This design was run with a modified .lib file in place of the original IHP SG13G2 PDK's. Gate delays, capacitances and power were changed (see the excerpt below), so these are not the results of the original IHP SG13G2. The PDK's .lef, .gds and wire RC files are unchanged.

===== src/rtl/instr_fetch.sv =====
// Instruction fetch unit: reads instruction RAM at the current PC and holds
// the result in an instruction register until the control unit acks it.
// Optional feature macro: FETCH_STALL_CNT_EN adds a saturating stall counter
// output (stall_cnt) that counts edges spent in WAIT or HOLD.
module instr_fetch #(
  parameter int ADDR_W      = 16,
  parameter int DATA_W      = 16,
  parameter int MEM_LATENCY = 1
) (
  input  logic              clk,
  input  logic              reset,
  input  logic [ADDR_W-1:0] pc_in,
  input  logic              fetch_req,
  input  logic              flush,
  output logic [ADDR_W-1:0] mem_addr,
  output logic              mem_rd_en,
  input  logic [DATA_W-1:0] mem_rdata,
  output logic [DATA_W-1:0] ir_out,
  output logic              ir_valid,
  input  logic              ir_ack,
  output logic              pc_inc,
`ifdef FETCH_STALL_CNT_EN
  output logic              busy,
  output logic [15:0]       stall_cnt
`else
  output logic              busy
`endif
);

  localparam int CNT_W = 3;

  typedef enum logic [1:0] {S_IDLE, S_WAIT, S_HOLD} state_t;

  state_t              state_reg, state_next;
  logic                busy_reg;
  logic [CNT_W-1:0]    cnt_reg, cnt_next;
  logic [ADDR_W-1:0]   mem_addr_reg, mem_addr_next;
  logic                mem_rd_en_reg, mem_rd_en_next;
  logic [DATA_W-1:0]   ir_reg, ir_next;
  logic                ir_valid_reg, ir_valid_next;
  logic                pc_inc_reg, pc_inc_next;

  // State register; busy is registered alongside so it tracks the state exactly
  always_ff @(posedge clk or negedge reset) begin
    if (!reset) begin
      state_reg <= S_IDLE;
      busy_reg  <= 1'b0;
    end else begin
      state_reg <= state_next;
      busy_reg  <= (state_next != S_IDLE);
    end
  end

  // Next-state logic; flush always returns to IDLE and beats both ack and request
  always_comb begin
    state_next = state_reg;
    case (state_reg)
      S_IDLE: if (fetch_req && !flush) state_next = S_WAIT;
      S_WAIT: begin
        if (flush)               state_next = S_IDLE;
        else if (cnt_reg == '0)  state_next = S_HOLD;
      end
      S_HOLD: if (flush || ir_ack) state_next = S_IDLE;
      default: state_next = S_IDLE;
    endcase
  end

  // Next values of the registered outputs and the latency counter
  always_comb begin
    cnt_next       = cnt_reg;
    mem_addr_next  = mem_addr_reg;
    mem_rd_en_next = 1'b0;
    ir_next        = ir_reg;
    ir_valid_next  = ir_valid_reg;
    pc_inc_next    = 1'b0;
    case (state_reg)
      S_IDLE: begin
        if (fetch_req && !flush) begin
          mem_addr_next  = pc_in;
          mem_rd_en_next = 1'b1;
          cnt_next       = CNT_W'(MEM_LATENCY);
        end
      end
      S_WAIT: begin
        if (flush) begin
          ir_valid_next = 1'b0;
        end else if (cnt_reg == '0) begin
          ir_next       = mem_rdata;
          ir_valid_next = 1'b1;
        end else begin
          cnt_next = cnt_reg - 1'b1;
        end
      end
      S_HOLD: begin
        if (flush) begin
          ir_valid_next = 1'b0;
        end else if (ir_ack) begin
          ir_valid_next = 1'b0;
          pc_inc_next   = 1'b1;
        end
      end
      default: ir_valid_next = 1'b0;
    endcase
  end

  // Output and counter registers
  always_ff @(posedge clk or negedge reset) begin
    if (!reset) begin
      cnt_reg       <= '0;
      mem_addr_reg  <= '0;
      mem_rd_en_reg <= 1'b0;
      ir_reg        <= '0;
      ir_valid_reg  <= 1'b0;
      pc_inc_reg    <= 1'b0;
    end else begin
      cnt_reg       <= cnt_next;
      mem_addr_reg  <= mem_addr_next;
      mem_rd_en_reg <= mem_rd_en_next;
      ir_reg        <= ir_next;
      ir_valid_reg  <= ir_valid_next;
      pc_inc_reg    <= pc_inc_next;
    end
  end

  assign mem_addr  = mem_addr_reg;
  assign mem_rd_en = mem_rd_en_reg;
  assign ir_out    = ir_reg;
  assign ir_valid  = ir_valid_reg;
  assign pc_inc    = pc_inc_reg;
  assign busy      = busy_reg;

`ifdef FETCH_STALL_CNT_EN
  logic [15:0] stall_cnt_reg;

  // Saturating count of edges spent in WAIT or HOLD; only reset clears it
  always_ff @(posedge clk or negedge reset) begin
    if (!reset) begin
      stall_cnt_reg <= '0;
    end else if (state_reg != S_IDLE && stall_cnt_reg != 16'hFFFF) begin
      stall_cnt_reg <= stall_cnt_reg + 16'd1;
    end
  end

  assign stall_cnt = stall_cnt_reg;
`endif

endmodule


===== config.mk =====
export PLATFORM = ihp-sg13g2
export DESIGN_NAME = instr_fetch
export DESIGN_NICKNAME = d
export VERILOG_FILES = /design/src/rtl/instr_fetch.sv
export SDC_FILE = /design/constraint.sdc
export NUM_CORES = 1
export LEC_CHECK = 0
export ABC_AREA = 0
export BUFFER_PORTS_ARGS = -buffer_cell sg13g2_buf_1
export CAP_MARGIN = 0
export CELL_PAD_IN_SITES_DETAIL_PLACEMENT = 2
export CELL_PAD_IN_SITES_GLOBAL_PLACEMENT = 2
export CORE_ASPECT_RATIO = 2
export CORE_MARGIN = 20
export CORE_UTILIZATION = 35
export CTS_BUF_LIST = sg13g2_buf_4 sg13g2_buf_8
export DETAILED_ROUTE_END_ITERATION = 8
export LIB_FILES = /design/modified/sg13g2_stdcell_typ_1p20V_25C.lib
export PLACE_DENSITY_LB_ADDON = 0.1
export SLEW_MARGIN = 20
export SYNTH_ARGS = -nofsm -noshare
export SYNTH_HDL_FRONTEND = slang
export SYNTH_SLANG_ARGS = --single-unit

===== constraint.sdc =====
create_clock -name clk -period 1.2 [get_ports clk]
set_input_delay 0.18 -clock clk [delete_from_list [all_inputs] [get_ports clk]]
set_output_delay 0.18 -clock clk [all_outputs]
set_load 0.005 [all_outputs]

===== ihp-sg13g2_excerpts/config.mk =====
# Excerpt of ihp-sg13g2/config.mk
# A value set with ?= is a default, which the design's own settings replace.
export DONT_USE_CELLS += \
sg13g2_lgcp_1 \
sg13g2_sighold \
sg13g2_slgcp_1 \
sg13g2_dfrbp_2
export IO_PLACER_V ?= Metal2
export IO_PLACER_H ?= Metal3
export CORE_MARGIN ?= 17.5
export PLACE_DENSITY ?= 0.65
export MIN_ROUTING_LAYER    ?= Metal2
export MAX_ROUTING_LAYER    ?= Metal5

===== ihp-sg13g2_excerpts/tech.lef =====
# Excerpt of ihp-sg13g2/lef/sg13g2_tech.lef
LAYER Metal1
  TYPE ROUTING ;
  DIRECTION HORIZONTAL ;
  PITCH 0.42 ;
  WIDTH 0.16 ;
END Metal1
LAYER Metal2
  TYPE ROUTING ;
  DIRECTION VERTICAL ;
  PITCH 0.48 ;
  WIDTH 0.20 ;
END Metal2
LAYER Metal3
  TYPE ROUTING ;
  DIRECTION HORIZONTAL ;
  PITCH 0.42 ;
  WIDTH 0.20 ;
END Metal3
LAYER Metal4
  TYPE ROUTING ;
  DIRECTION VERTICAL ;
  PITCH 0.48 ;
  WIDTH 0.20 ;
END Metal4
LAYER Metal5
  TYPE ROUTING ;
  DIRECTION HORIZONTAL ;
  PITCH 0.42 ;
  WIDTH 0.20 ;
END Metal5
# Excerpt of ihp-sg13g2/lef/sg13g2_stdcell.lef
SITE CoreSite
  CLASS CORE ;
  SIZE 0.48 BY 3.78 ;
END CoreSite

===== ihp-sg13g2_excerpts/setRC.tcl =====
# Excerpt of ihp-sg13g2/setRC.tcl
# kohm/um and pF/um, for estimates until the routed wires are extracted.
set_layer_rc -layer Metal2 -resistance 2.53519E-03 -capacitance 1.69121E-04
set_layer_rc -layer Metal3 -resistance 1.54329E-03 -capacitance 1.82832E-04
set_layer_rc -layer Metal4 -resistance 6.31424E-04 -capacitance 1.66454E-04
set_layer_rc -layer Metal5 -resistance 6.84051E-04 -capacitance 8.57431E-05
set_wire_rc -signal -resistance 2.07259E-03 -capacitance 1.73072E-04
set_wire_rc -clock -resistance 2.48603E-03 -capacitance 1.44812E-04

===== ihp-sg13g2_excerpts/modified/cells.lib =====
/* modified .lib: these are not the original PDK's values */
/* Excerpt of the modified library that the flow read. Cells: for some kinds of gate, the type with
   the most total area after synthesis of run 1. It also covers part of the worst setup path after
   layout of run 1. Some of that path's arcs have their delay table, with only the index points near
   the path's slews and loads. Of an arc's conditions, only those that set its delay on the path are
   kept. Further tables are examples, with their first few index points only. Everything else is
   left out. */
/* /design/modified/sg13g2_stdcell_typ_1p20V_25C.lib (modified) */
library (sg13g2_stdcell_typ_1p20V_25C) {
  delay_model : table_lookup;
  capacitive_load_unit (1,pf);
  leakage_power_unit : "1pW";
  time_unit : "1ns";
  voltage_unit : "1V";
  input_threshold_pct_fall : 50;
  input_threshold_pct_rise : 50;
  nom_voltage : 1.2;
  output_threshold_pct_fall : 50;
  output_threshold_pct_rise : 50;
  slew_lower_threshold_pct_fall : 20;
  slew_lower_threshold_pct_rise : 20;
  slew_upper_threshold_pct_fall : 80;
  slew_upper_threshold_pct_rise : 80;
  power_lut_template (POWER_7x7ds1) {
    variable_1 : input_transition_time;
    variable_2 : total_output_net_capacitance;
  }
  lu_table_template (TIMING_DELAY_7x7ds1) {
    variable_1 : input_net_transition;
    variable_2 : total_output_net_capacitance;
  }
  power_lut_template (passive_POWER_7x1ds1) {
    variable_1 : input_transition_time;
  }
  cell (sg13g2_a21oi_1) {
    area : 9.072;
    cell_leakage_power : 57.2385;
    pin (Y) {
      direction : "output";
      function : "!((A1*A2)+B1)";
      max_capacitance : 0.3;
      timing () {
        related_pin : "A1";
        timing_sense : negative_unate;
        timing_type : combinational;
        cell_rise (TIMING_DELAY_7x7ds1) {
          index_1 ("0.0186, 0.0966");
          index_2 ("0.001, 0.0234, 0.039");
          values ( \
            "0.0562922, 0.214444, 0.322483", \
            "0.0871774, 0.253394, 0.361943" \
          );
        }
      }
    }
    pin (A1) {
      direction : "input";
      capacitance : 0.00295364;
    }
    pin (A2) {
      direction : "input";
      capacitance : 0.0029885;
    }
    pin (B1) {
      direction : "input";
      capacitance : 0.00282072;
    }
  }
  cell (sg13g2_and3_1) {
    area : 12.7008;
    cell_leakage_power : 111.463;
    pin (X) {
      direction : "output";
      function : "(A*B*C)";
      max_capacitance : 0.3;
      timing () {
        related_pin : "A";
        timing_sense : positive_unate;
        timing_type : combinational;
        cell_rise (TIMING_DELAY_7x7ds1) {
          index_1 ("0.0186, 0.0966, 0.174");
          index_2 ("0.001, 0.0234");
          values ( \
            "0.0836074, 0.153922", \
            "0.113181, 0.183971", \
            "0.13471, 0.206927" \
          );
        }
      }
    }
    pin (A) {
      direction : "input";
      capacitance : 0.00261179;
    }
    pin (B) {
      direction : "input";
      capacitance : 0.00258984;
    }
    pin (C) {
      direction : "input";
      capacitance : 0.00259815;
    }
  }
  cell (sg13g2_buf_16) {
    area : 45.36;
    cell_leakage_power : 831.234;
    pin (X) {
      direction : "output";
      function : "A";
      max_capacitance : 4.8;
      internal_power () {
        related_pin : "A";
        rise_power (POWER_7x7ds1) {
          index_1 ("0.0186, 0.0966, 0.174");
          index_2 ("0.001, 0.3744");
          values ( \
            "0.0498083, 0.0554284", \
            "0.0490251, 0.0529259", \
            "0.0498229, 0.052071" \
          );
        }
      }
    }
    pin (A) {
      direction : "input";
      capacitance : 0.0156859;
    }
  }
  cell (sg13g2_buf_4) {
    area : 14.5152;
    pin (X) {
      direction : "output";
      function : "A";
      max_capacitance : 1.2;
      timing () {
        related_pin : "A";
        timing_sense : positive_unate;
        timing_type : combinational;
        cell_fall (TIMING_DELAY_7x7ds1) {
          index_1 ("0.0966, 0.174");
          index_2 ("0.001, 0.0936");
          values ( \
            "0.0828714, 0.136996", \
            "0.103356, 0.159211" \
          );
        }
      }
    }
    pin (A) {
      direction : "input";
      capacitance : 0.00340598;
    }
  }
  cell (sg13g2_dfrbpq_1) {
    area : 48.9888;
    cell_leakage_power : 214.417;
    pin (Q) {
      direction : "output";
      function : "IQ";
      max_capacitance : 0.3;
    }
    pin (CLK) {
      direction : "input";
      capacitance : 0.00216035;
      internal_power () {
        rise_power (passive_POWER_7x1ds1) {
          index_1 ("0.0186, 0.0966, 0.174");
          values ( \
            "0.00695948, 0.00671611, 0.00673275" \
          );
        }
      }
    }
    pin (D) {
      direction : "input";
      capacitance : 0.0011073;
    }
    pin (RESET_B) {
      direction : "input";
      capacitance : 0.00396759;
    }
    ff (IQ,IQN) {
      clear : "RESET_B'";
      clocked_on : "CLK";
      next_state : "D";
    }
  }
  cell (sg13g2_dfrbpq_2) {
    area : 50.8032;
    pin (Q) {
      direction : "output";
      function : "IQ";
      max_capacitance : 0.6;
      timing () {
        related_pin : "CLK";
        timing_sense : non_unate;
        timing_type : rising_edge;
        cell_fall (TIMING_DELAY_7x7ds1) {
          index_1 ("0.0186, 0.0966, 0.174");
          index_2 ("0.001, 0.0468");
          values ( \
            "0.225175, 0.309378", \
            "0.275904, 0.36001", \
            "0.310079, 0.394178" \
          );
        }
      }
    }
    pin (CLK) {
      direction : "input";
      capacitance : 0.00216767;
    }
    pin (D) {
      direction : "input";
      capacitance : 0.00111016;
    }
    pin (RESET_B) {
      direction : "input";
      capacitance : 0.00400196;
    }
    ff (IQ,IQN) {
      clear : "RESET_B'";
      clocked_on : "CLK";
      next_state : "D";
    }
  }
  cell (sg13g2_inv_1) {
    area : 5.4432;
    cell_leakage_power : 38.432;
    pin (Y) {
      direction : "output";
      function : "!(A)";
      max_capacitance : 0.3;
      timing () {
        related_pin : "A";
        timing_sense : negative_unate;
        timing_type : combinational;
        cell_rise (TIMING_DELAY_7x7ds1) {
          index_1 ("0.0186, 0.0966, 0.174");
          index_2 ("0.001, 0.0234");
          values ( \
            "0.01748, 0.0721624", \
            "0.0338584, 0.108272", \
            "0.0420404, 0.136876" \
          );
        }
      }
    }
    pin (A) {
      direction : "input";
      capacitance : 0.00278143;
    }
  }
  cell (sg13g2_mux2_1) {
    area : 18.144;
    cell_leakage_power : 147.803;
    pin (X) {
      direction : "output";
      function : "(!S*A0)+(S*A1)";
      max_capacitance : 0.3;
      timing () {
        related_pin : "S";
        timing_sense : negative_unate;
        timing_type : combinational;
        when : "(A0 * !A1)";
        cell_rise (TIMING_DELAY_7x7ds1) {
          index_1 ("0.0186, 0.0966");
          index_2 ("0.001, 0.0234, 0.039");
          values ( \
            "0.164098, 0.262422, 0.324452", \
            "0.211385, 0.309857, 0.371907" \
          );
        }
      }
      internal_power () {
        related_pin : "S";
        rise_power (POWER_7x7ds1) {
          index_1 ("0.0186, 0.0966, 0.174");
          index_2 ("0.001, 0.0234, 0.039");
          values ( \
            "0.00771525, 0.00803876, 0.00806214", \
            "0.00763762, 0.00794472, 0.00799436", \
            "0.0076111, 0.00785802, 0.00791038" \
          );
        }
      }
    }
    pin (A0) {
      direction : "input";
      capacitance : 0.00278055;
    }
    pin (A1) {
      direction : "input";
      capacitance : 0.00288461;
    }
    pin (S) {
      direction : "input";
      capacitance : 0.00505031;
    }
  }
  cell (sg13g2_nand3_1) {
    area : 9.072;
    cell_leakage_power : 65.3886;
    pin (Y) {
      direction : "output";
      function : "!(A*B*C)";
      max_capacitance : 0.3;
    }
    pin (A) {
      direction : "input";
      capacitance : 0.00192945;
    }
    pin (B) {
      direction : "input";
      capacitance : 0.00201636;
    }
    pin (C) {
      direction : "input";
      capacitance : 0.00199604;
    }
  }
  cell (sg13g2_nand3b_1) {
    area : 12.7008;
    pin (Y) {
      direction : "output";
      function : "!(!A_N*B*C)";
      max_capacitance : 0.3;
      timing () {
        related_pin : "B";
        timing_sense : negative_unate;
        timing_type : combinational;
        cell_fall (TIMING_DELAY_7x7ds1) {
          index_1 ("0.0186, 0.0966");
          index_2 ("0.001, 0.0234");
          values ( \
            "0.0781618, 0.267464", \
            "0.112629, 0.314055" \
          );
        }
      }
    }
    pin (A_N) {
      direction : "input";
      capacitance : 0.00148912;
    }
    pin (B) {
      direction : "input";
      capacitance : 0.00199197;
    }
    pin (C) {
      direction : "input";
      capacitance : 0.00200319;
    }
  }
  cell (sg13g2_nor2_2) {
    area : 10.8864;
    cell_leakage_power : 96.1994;
    pin (Y) {
      direction : "output";
      function : "!(A+B)";
      max_capacitance : 0.3;
      timing () {
        related_pin : "B";
        timing_sense : negative_unate;
        timing_type : combinational;
        cell_rise (TIMING_DELAY_7x7ds1) {
          index_1 ("0.0186, 0.0966");
          index_2 ("0.001, 0.0234");
          values ( \
            "0.0279548, 0.0893855", \
            "0.0464264, 0.119918" \
          );
        }
      }
    }
    pin (A) {
      direction : "input";
      capacitance : 0.00406232;
    }
    pin (B) {
      direction : "input";
      capacitance : 0.00392302;
    }
  }
  cell (sg13g2_o21ai_1) {
    area : 9.072;
    cell_leakage_power : 58.2544;
    pin (Y) {
      direction : "output";
      function : "!((A1+A2)*B1)";
      max_capacitance : 0.3;
      timing () {
        related_pin : "A1";
        timing_sense : negative_unate;
        timing_type : combinational;
        cell_rise (TIMING_DELAY_7x7ds1) {
          index_1 ("0.0186, 0.0966");
          index_2 ("0.001, 0.0234, 0.039");
          values ( \
            "0.0808782, 0.270589, 0.400491", \
            "0.115371, 0.309799, 0.440043" \
          );
        }
      }
    }
    pin (A1) {
      direction : "input";
      capacitance : 0.00229265;
    }
    pin (A2) {
      direction : "input";
      capacitance : 0.00227161;
    }
    pin (B1) {
      direction : "input";
      capacitance : 0.00218255;
    }
  }
  cell (sg13g2_or2_1) {
    area : 9.072;
    cell_leakage_power : 45.958;
    pin (X) {
      direction : "output";
      function : "(A+B)";
      max_capacitance : 0.3;
      timing () {
        related_pin : "A";
        timing_sense : positive_unate;
        timing_type : combinational;
        cell_rise (TIMING_DELAY_7x7ds1) {
          index_1 ("0.0186, 0.0966");
          index_2 ("0.001, 0.0234");
          values ( \
            "0.0586214, 0.127235", \
            "0.0972716, 0.166429" \
          );
        }
      }
    }
    pin (A) {
      direction : "input";
      capacitance : 0.00251812;
    }
    pin (B) {
      direction : "input";
      capacitance : 0.00234306;
    }
  }
}

The following results are with the modified .lib, not the original.
Yosys cells after proc, flatten, opt, wreduce, memory -nomap -nowiden
Cells that the tools add are included.
{"block": "word_totals", "out_inout_bits": 36, "wordCells": 48, "in_bits": 37, "reg_bits": 41}
{"block": "classes", "n_reduce_logical": 11, "eq_ne": 7, "bitwise": 2, "mux": 19, "n_addsub": 1}
{"cell": "$mux 1", "count": 9}
{"cell": "$mux 3", "count": 3}
{"cell": "$mux 2", "count": 4}
{"cell": "$ne 2x2->1 const B", "count": 3}
{"cell": "$ne 3x3->1 const B", "count": 2}
{"cell": "$pmux 2 s3", "count": 1}
{"cell": "$pmux 3 s2", "count": 1}
{"cell": "$reduce_and 3->1", "count": 2}
{"cell": "$reduce_and 4->1", "count": 1}
{"cell": "$reduce_bool 2->1", "count": 2}
{"cell": "$logic_not 3->1", "count": 1}
{"cell": "$pmux 1 s3", "count": 1}
{"cell": "$sub 3x1->3 const B", "count": 1}
{"cell": "$eq 2x1->1 const B", "count": 1}
{"cell": "$eq 2x2->1 const B", "count": 1}
{"cell": "$logic_not 2->1", "count": 1}
{"cell": "$not 1->1", "count": 2}
{"cell": "$reduce_and 2->1", "count": 1}
{"cell": "$logic_and 1x1->1", "count": 1}
{"cell": "$logic_not 1->1", "count": 1}
{"cell": "$logic_or 1x1->1", "count": 1}

Depth between registers and ports, before layout
Gate-level depths: netlist of run 1.
{"block": "depth", "word_depth": 5, "mapped_depth": 6, "mapped_depth_nobuf": 3}

Worst setup path before layout of run 1
Ideal clock, no wire load.
{"block": "synth_path", "path_kind": "register to register", "start": "register state_reg[0]", "end": "register ir_reg[10], in the netlist ir_out[10]", "stages_incl_launch_ff": 7, "synth_period_minus_slack_ps": 1036, "path_slack_ps": 164, "t_required_ps": 1036, "path_buffers": 3, "t_arrival_ps": 872, "setup_ps": 164, "cell_sequence": "dfrbpq_1 -> buf_16 -> nor2b_2 -> nand3_1 -> buf_4 -> buf_16 -> mux2_1"}
{"block": "synth_via", "elab_chain_len": 2}
{"item": "start: declaration", "line": "34", "source": "state_t state_reg, state_next;"}
{"item": "start signal: assignment", "line": "49", "source": "state_reg <= state_next;"}
{"item": "$eq 2x1->1", "line": "76", "source": "case (state_reg)"}
{"item": "$reduce_and 3->1 (no source line)"}
{"item": "end signal: assignment", "line": "119", "source": "ir_reg <= ir_next;"}
{"item": "end: declaration", "line": "39", "source": "logic [DATA_W-1:0] ir_reg, ir_next;"}
No other way between the ends.
A chain may end at the register's enable or synchronous reset.

Worst setup path after layout of run 1
{"block": "layout_path", "start": "register state_reg[0]", "end": "register mem_addr_reg[3], in the netlist mem_addr[3]"}
{"block": "layout_via", "elab_chain_len": 2}
{"item": "$logic_not 2->1", "line": "76"}
{"item": "$reduce_and 2->1 (no source line)"}
{"item": "end signal: assignment", "line": "117", "source": "mem_addr_reg <= mem_addr_next;"}
{"item": "end: declaration", "line": "37", "source": "logic [ADDR_W-1:0] mem_addr_reg, mem_addr_next;"}
No other way between the ends.

The excerpt's cells in the synthesized netlist of run 1
{"lib_cell": "dfrbpq_1", "count": 41, "area_um2": 2008.5}
{"lib_cell": "mux2_1", "count": 24, "area_um2": 435.5}
{"lib_cell": "buf_16", "count": 2, "area_um2": 90.7}
{"lib_cell": "a21oi_1", "count": 4, "area_um2": 36.3}
{"lib_cell": "buf_4", "count": 2, "area_um2": 29.0}
{"lib_cell": "nand3_1", "count": 3, "area_um2": 27.2}
{"lib_cell": "o21ai_1", "count": 3, "area_um2": 27.2}
{"lib_cell": "nor2_2", "count": 2, "area_um2": 21.8}
{"lib_cell": "or2_1", "count": 2, "area_um2": 18.1}
{"lib_cell": "inv_1", "count": 3, "area_um2": 16.3}
{"lib_cell": "and3_1", "count": 1, "area_um2": 12.7}
{"lib_cell": "nand3b_1", "count": 1, "area_um2": 12.7}
{"lib_cell": "other types (11)", "count": 23, "area_um2": 322.9}
{"lib_cell": "all cells", "count": 111, "area_um2": 3059.0}

Slew, load and delay along the final worst setup path of run 1
Extracted parasitics: loads include the wires, and delays are computed at the effective capacitance, not at the whole load.
{"block": "layout_launch", "path_kind": "register to register", "launch_clk_at_ns": 0.1750}
{"lib_cell": "dfrbpq_2", "pins": "CLK->Q", "edge_in_out": "rise->fall", "wire_delay_in_ns": 0.0000, "input_transition_ns": 0.0339, "fanout": 5, "load_pF": 0.0207, "arc_delay_ns": 0.2712, "t_out_ns": 0.4462}
{"lib_cell": "nor2_2", "pins": "B->Y", "edge_in_out": "fall->rise", "wire_delay_in_ns": 0.0002, "input_transition_ns": 0.0598, "fanout": 3, "load_pF": 0.0141, "arc_delay_ns": 0.0774, "t_out_ns": 0.5237}
{"lib_cell": "nand3b_1", "pins": "B->Y", "edge_in_out": "rise->fall", "wire_delay_in_ns": 0.0001, "input_transition_ns": 0.0710, "fanout": 1, "load_pF": 0.0066, "arc_delay_ns": 0.1508, "t_out_ns": 0.6747}
{"lib_cell": "buf_4", "pins": "A->X", "edge_in_out": "fall->fall", "wire_delay_in_ns": 0.0001, "input_transition_ns": 0.1150, "fanout": 7, "load_pF": 0.0409, "arc_delay_ns": 0.1109, "t_out_ns": 0.7857}
{"lib_cell": "buf_1", "pins": "A->X", "edge_in_out": "fall->fall", "wire_delay_in_ns": 0.0005, "input_transition_ns": 0.0390, "fanout": 4, "load_pF": 0.0280, "arc_delay_ns": 0.1054, "t_out_ns": 0.8916}
{"lib_cell": "mux2_1", "pins": "S->X", "edge_in_out": "fall->rise", "wire_delay_in_ns": 0.0003, "input_transition_ns": 0.0769, "fanout": 1, "load_pF": 0.0046, "arc_delay_ns": 0.2150, "t_out_ns": 1.1070}
{"block": "layout_capture", "t_arrival_ns": 1.1070, "t_required_ns": 1.2096, "path_slack_ns": 0.1026}

The following results are with the modified .lib, not the original.
==> flow_metrics.env, run 1 <==
export IMPL_status="completed"
export IMPL_final_hold_violation_count=0
export IMPL_drt_initial_drc_count=32
export IMPL_die_x_microns=106
export IMPL_switching_share=0.260
export IMPL_cp_num_buf_inv=2
export IMPL_io_pins=73
export IMPL_start_util=0.362
export IMPL_port_buffers=72
export IMPL_crit_start="state_reg[0]$_DFF_PN0_"
export IMPL_synth_avg_cell_area_sq_um=27.6
export IMPL_grt_pass1_vias=1327
export IMPL_synthCells=111
export IMPL_final_cell_area_sq_um=3770
export IMPL_post_route_worst_setup_slack_ns=0.103
export IMPL_grt_pass1_wl_microns=10200
export IMPL_root_buffer="buf_4"
export IMPL_synth_area_leaders="dfrbpq_1, mux2_1, mux2_2, buf_16, a21oi_1"
export IMPL_cts_tree="built"
export IMPL_cp_required_ns=1.21
export IMPL_h_tree_depth=3
export IMPL_syn_num_nets=148
export IMPL_setup_tns_final_ns=0
export IMPL_layout_drive_gt1_share=0.127
export IMPL_drv_cap=0
export IMPL_dieHeight_microns=172
export IMPL_pwr_share_seq=0.592
export IMPL_layout_nets=245
export IMPL_tightestPinTransition_ns=0.157
export IMPL_metal3_usage=0.0790
export IMPL_std_cell_rows=34
export IMPL_drc=0
export IMPL_yosysTopAreaCell="dfrbpq_1"
export IMPL_crit_slowest_cell="dfrbpq_2"
export IMPL_fin_crit_ns=1.10
export IMPL_path_delay_family="flip-flops"
export IMPL_postCtsHoldBufs=0
export IMPL_placed_cell_area_sq_um=3580
export IMPL_path_cells="nor2_2, nand3b_1, buf_4, buf_1, mux2_1"
export IMPL_slew_headroom=0.937
export IMPL_worstReg2RegStart="state_reg[0]$_DFF_PN0_"
export IMPL_grt_metal4_usage=0
export IMPL_dpl_hpwl_microns=5750
export IMPL_drtAntennaViolNets=0
export IMPL_grt_max_degree=9
export IMPL_hold_start="ir_ack"
export IMPL_cts_buffer_depth=2
export IMPL_clk_pin_slew_worst_paths_ns=0.04
export IMPL_synthesis_area_sq_um=3060
export IMPL_overflow=0
export IMPL_r2r_slack_ns=0.10
export IMPL_yosysWarnings=1
export IMPL_area_delta_synth_final_pct=23.3
export IMPL_skew_ns=0.00640
export IMPL_busiest_layer="Metal2"
export IMPL_setup_violations_final=0
export IMPL_startpoint_type="register"
export IMPL_fmax_mhz=911
export IMPL_internal_power_w=0.00215
export IMPL_crit_type="reg -> reg"
export IMPL_routed_wl_microns=6900
export IMPL_arrival_ns=1.11
export IMPL_die_area_sq_um=18300
export IMPL_synth_seq_cells=41
export IMPL_track_usage=0.0554
export IMPL_p_leak_nw=140
export IMPL_holdPathEnd="pc_inc$_DFF_PN0_"
export IMPL_cp_max_fo=7
export IMPL_drv_fanout=0
export IMPL_yosysSeqAreaShare=0.657
export IMPL_combPwrFrac=0.241
export IMPL_clk_latency_ns=0.18
export IMPL_fin_crit_sh=0.914
export IMPL_coreArea_sq_um=8450
export IMPL_clkSinkCount=41
export IMPL_crit_path_end_kind="register"
export IMPL_grt_antenna_before_repair=0
export IMPL_vias_per_cell=5.47
export IMPL_peakVddDrop_v=0.00400
export IMPL_pre_cts_ws_ns=0.00655
export IMPL_rr_worst_depth=5
export IMPL_drv_slew=0
export IMPL_diodes=0
export IMPL_power_density_nw_per_um2=770
export IMPL_gp_congestion=0.511
export IMPL_max_stage_delay_ns=0.27
export IMPL_r2r_end="mem_addr[3]$_DFFE_PN0P_"
export IMPL_pwr_share_clk=0.167
export IMPL_cts_buffers=9
export IMPL_hold_path_depth=2
export IMPL_grt_setup_unrepaired="false"
export IMPL_via_count=1165
export IMPL_synth_top_cell_area_share=0.657
export IMPL_hold_class="in -> reg"
export IMPL_firstDrtPassIters=3
export IMPL_power_switching_w=0.000756
export IMPL_use_metal2=0.152
export IMPL_wl_per_cell_microns=32.4
export IMPL_yosysUniqueCellTypes=23
export IMPL_nWellTaps=0
## cells by family (layout without fill, tap and decap cells)
| kind of cell | count (synthesis) | in the layout | synth area share |
|---|---|---|---|
| flops | 41 | 41 | 0.657 |
| simple gates | 21 | 21 | 0.0658 |
| mux | 33 | 33 | 0.201 |
| buf+inv | 8 | 110 | 0.0522 |
| compound gates | 8 | 8 | 0.0243 |
## worst reg2reg max path, stage delays in order, from the launching register on
cell	delay (ns)
dfrbpq_2	0.27
nor2_2	0.08
nand3b_1	0.15
buf_4	0.11
buf_1	0.11
mux2_1	0.22
## final cells by class
cell class / count / area [sq um]
Clock buffer: 9 / 131
Clock inverter: 7 / 38.1
Fill cell: 549 / 4680
Inverter: 3 / 16.3
Multi-Input combinational cell: 62 / 891
Sequential cell: 41 / 2010
Timing Repair Buffer: 91 / 686
## metrics by stage
step / total power (W) / utilization / instances / hold WS, ns
after floorplan: 0.00209 / - / 111 / 0.248
final: 0.00291 / 0.446 / 213 / 0.179
after detailed placement: 0.00246 / 0.424 / 195 / 0.372
after CTS: 0.00297 / 0.445 / 213 / 0.177
after global placement: 0.00241 / 0.424 / 195 / 0.357
after global routing: 0.00311 / 0.446 / 213 / 0.179
## timing repair
item	4_1_cts	5_1_grt
endpoints found under the setup margin	2	15
resized for setup	0	2
pin swaps	0	1
setup buffers	2	0
gates cloned	0	0
## placed cells by master (no fill, tap or decap), drive strengths merged
| cell type | count |
|---|---|
| buf | 100 |
| dfrbpq | 41 |
| mux2 | 33 |
| inv | 10 |
| a21oi | 4 |
| nor2 | 4 |
| nand3 | 3 |
| nand2 | 3 |
| o21ai | 3 |
| nand2b | 2 |
| or2 | 2 |
| nor2b | 2 |
| nand3b | 1 |
| and3 | 1 |
| nor3 | 1 |
| or3 | 1 |
| a22oi | 1 |
| nand4 | 1 |
## cell usage after synthesis (all sizes together)
cell / n
nand2: 3
or3: 1
a21oi: 4
nor3: 1
inv: 3
nor2b: 2
a22oi: 1
dfrbpq: 41
nand3b: 1
mux2: 33
buf: 5
nor2: 4
nand3: 3
and3: 1
o21ai: 3
or2: 2
nand2b: 2
nand4: 1
## per-layer routing
layer   vias up  routed length, microns
Metal5        -                       0
Metal4        0                      11
Metal3        7                    2800
Metal2      536                    4090
Metal1      622                       -
## power groups by stage
stage / sequential [W] / clock (W) / combinational [W]
final: 0.00172 / 0.000484 / 0.000702
after global routing: 0.00176 / 0.000559 / 0.000787
after CTS: 0.00173 / 0.000507 / 0.000731
after detailed placement: 0.00174 / 0 / 0.000719
after global placement: 0.00172 / 0 / 0.000685
after floorplan: 0.00172 / 0 / 0.000368
## worst max path at each step
| stage | to | slack (ns) | cells after the start |
|---|---|---|---|
| floorplan | ir_out[10]$_DFFE_PN0P_ | 0.16 | 6 |
| global placement | ir_out[13]$_DFFE_PN0P_ | 0.08 | 4 |
| detailed placement | ir_out[9]$_DFFE_PN0P_ | 0.007 | 4 |
| CTS | mem_addr[4]$_DFFE_PN0P_ | 0.04 | 5 |
| global route | mem_addr[3]$_DFFE_PN0P_ | 0.005 | 5 |
| finish | mem_addr[3]$_DFFE_PN0P_ | 0.10 | 5 |
No activity file was read; power rests on OpenSTA's default activity.
==> inputs of run 2 (changes only) <==
- CORE_UTILIZATION: 35 -> 30
The following results are with the modified .lib, not the original.
==> run 2 against run 1 <==
Final cell count down 0.94%. Fmax fell by 2.4%. Sequential share of layout area decreased by 0.96 points. Global-route usage is 0.44 points lower. Count of clock-buffer cells in the layout unchanged. Flip-flop and latch count stayed put. Worst setup slack worse by 0.027 ns. Critical path depth is the same. Critical endpoint is now ir_out[12]$_DFFE_PN0P_. Cell area up 2.0%. Combinational power is 2% lower. Wire length grew 1.9%. Largest power group unchanged. Hold slack better by 0.052 ns.
==> flow_metrics.env, run 2 (synthesis results as in run 1) <==
export IMPL_status="completed"
export IMPL_die_area_sq_um=20400
export IMPL_clk_pin_slew_worst_paths_ns=0.02
export IMPL_grt_metal4_usage=0
export IMPL_total_power_w=0.00313
export IMPL_h_tree_depth=3
export IMPL_use_metal2=0.141
export IMPL_dieHeight_microns=183
export IMPL_drtAntennaViolNets=0
export IMPL_final_common_cell="buf_1"
export IMPL_cts_buffer_depth=2
export IMPL_start_util=0.308
export IMPL_cp_max_fo=8
export IMPL_clk_latency_ns=0.13
export IMPL_busiest_layer="Metal2"
export IMPL_firstDrtPassIters=4
export IMPL_setup_violations_final=0
export IMPL_routed_wl_microns=7030
export IMPL_dpl_hpwl_microns=5710
export IMPL_fin_crit_ns=1.12
export IMPL_tightestPinTransition_ns=0.166
export IMPL_gp_congestion=0.530
export IMPL_cp_required_ns=1.17
export IMPL_hold_ws_ns=0.232
export IMPL_final_core_util=0.387
export IMPL_skew_ns=0.00250
export IMPL_nWellTaps=0
export IMPL_area_delta_synth_final_pct=25.8
export IMPL_coreArea_sq_um=9940
export IMPL_slew_headroom=0.934
export IMPL_via_count=1166
export IMPL_crit_type="reg -> reg"
export IMPL_hold_class="in -> reg"
export IMPL_fmax_mhz=889
export IMPL_p_leak_nw=181
export IMPL_power_density_nw_per_um2=813
export IMPL_std_cell_rows=37
export IMPL_pre_cts_ws_ns=-0.0114
export IMPL_drv_fanout=0
export IMPL_vias_per_cell=5.53
export IMPL_fin_crit_sh=0.937
export IMPL_grt_pass1_vias=1350
export IMPL_track_usage=0.0510
export IMPL_placed_cell_area_sq_um=3560
export IMPL_grt_max_degree=9
export IMPL_diodes=0
export IMPL_layout_drive_gt1_share=0.161
export IMPL_io_pins=73
export IMPL_drt_initial_drc_count=48
export IMPL_overflow=0
export IMPL_layout_nets=243
export IMPL_crit_path_end_kind="register"
export IMPL_root_buffer="buf_8"
export IMPL_post_route_worst_setup_slack_ns=0.0755
export IMPL_peakVddDrop_v=0.00355
export IMPL_cts_buffers=9
export IMPL_drv_cap=0
export IMPL_arrival_ns=1.09
export IMPL_startpoint_type="register"
export IMPL_metal3_usage=0.0716
export IMPL_clkSinkCount=41
export IMPL_final_hold_violation_count=0
export IMPL_port_buffers=72
export IMPL_grt_pass1_wl_microns=10500
export IMPL_die_x_microns=111
export IMPL_drv_slew=0
export IMPL_cts_tree="built"
export IMPL_drc=0
export IMPL_wl_per_cell_microns=33.3
export IMPL_grt_antenna_before_repair=0
export IMPL_final_cell_mix="buf_1, dfrbpq_1, mux2_1"
export IMPL_final_cell_area_sq_um=3850
run 2: cell types whose count changed in the layout (fill, tap and decap cells not counted), sizes merged:
cell	delta
buf	-2
run 2: layout make-up:
class	count	area, sq um
clock buffer	9	212
sequential	41	2010
inverter	3	16.3
timing repair buffer	89	673
fill	672	6090
clock inverter	7	38.1
multi-input combinational	62	894
run 2: repair_timing:
| item | CTS | global route |
|---|---|---|
| hold buffers | 0 | 0 |
| setup endpoints to repair | 12 | 16 |
| setup buffers | 1 | 2 |
| pin swaps | 1 | 2 |
| cloned | 0 | 0 |
| resized for setup | 3 | 3 |
run 2: through the flow:
| step | setup TNS (ns) | std cells |
|---|---|---|
| floorplan | 0 | 111 |
| global placement | 0 | 192 |
| detailed placement | -0.0531 | 192 |
| CTS | 0 | 209 |
| global route | -0.00325 | 211 |
| finish | 0 | 211 |
run 2: per-layer routing:
layer	wire, microns	vias to the layer above
Metal2	4100	546
Metal3	2920	4
Metal4	7	0
Metal1	-	616
Metal5	0	-
run 2: worst paths after layout:
check / slack, ns / depth (start not counted) / from / end
hold reg to reg: 0.40 / 2 / ir_valid$_DFFE_PN0P_ / ir_valid$_DFFE_PN0P_
max in group asynchronous: 0.52 / 3 / reset / ir_out[5]$_DFFE_PN0P_
min in group asynchronous: 0.39 / 1 / reset / state_reg[1]$_DFF_PN0_
setup reg to reg: 0.08 / 5 / state_reg[1]$_DFF_PN0_ / ir_out[12]$_DFFE_PN0P_
hold / removal: 0.23 / 2 / ir_ack / pc_inc$_DFF_PN0_
setup / recovery: 0.08 / 5 / state_reg[1]$_DFF_PN0_ / ir_out[12]$_DFFE_PN0P_
run 2: worst max-delay path, stage by stage, from the launching register on:
cell and delay (ns):
dfrbpq_2 0.28, nor2_2 0.09, nand3_1 0.16, buf_2 0.11, buf_2 0.11, mux2_1 0.21
run 2: power by group:
part,switching [W],internal [W]
clock,0.000325,0.000385
sequential,0.000151,0.00158
combinational,0.000313,0.000378
total,0.000790,0.00234
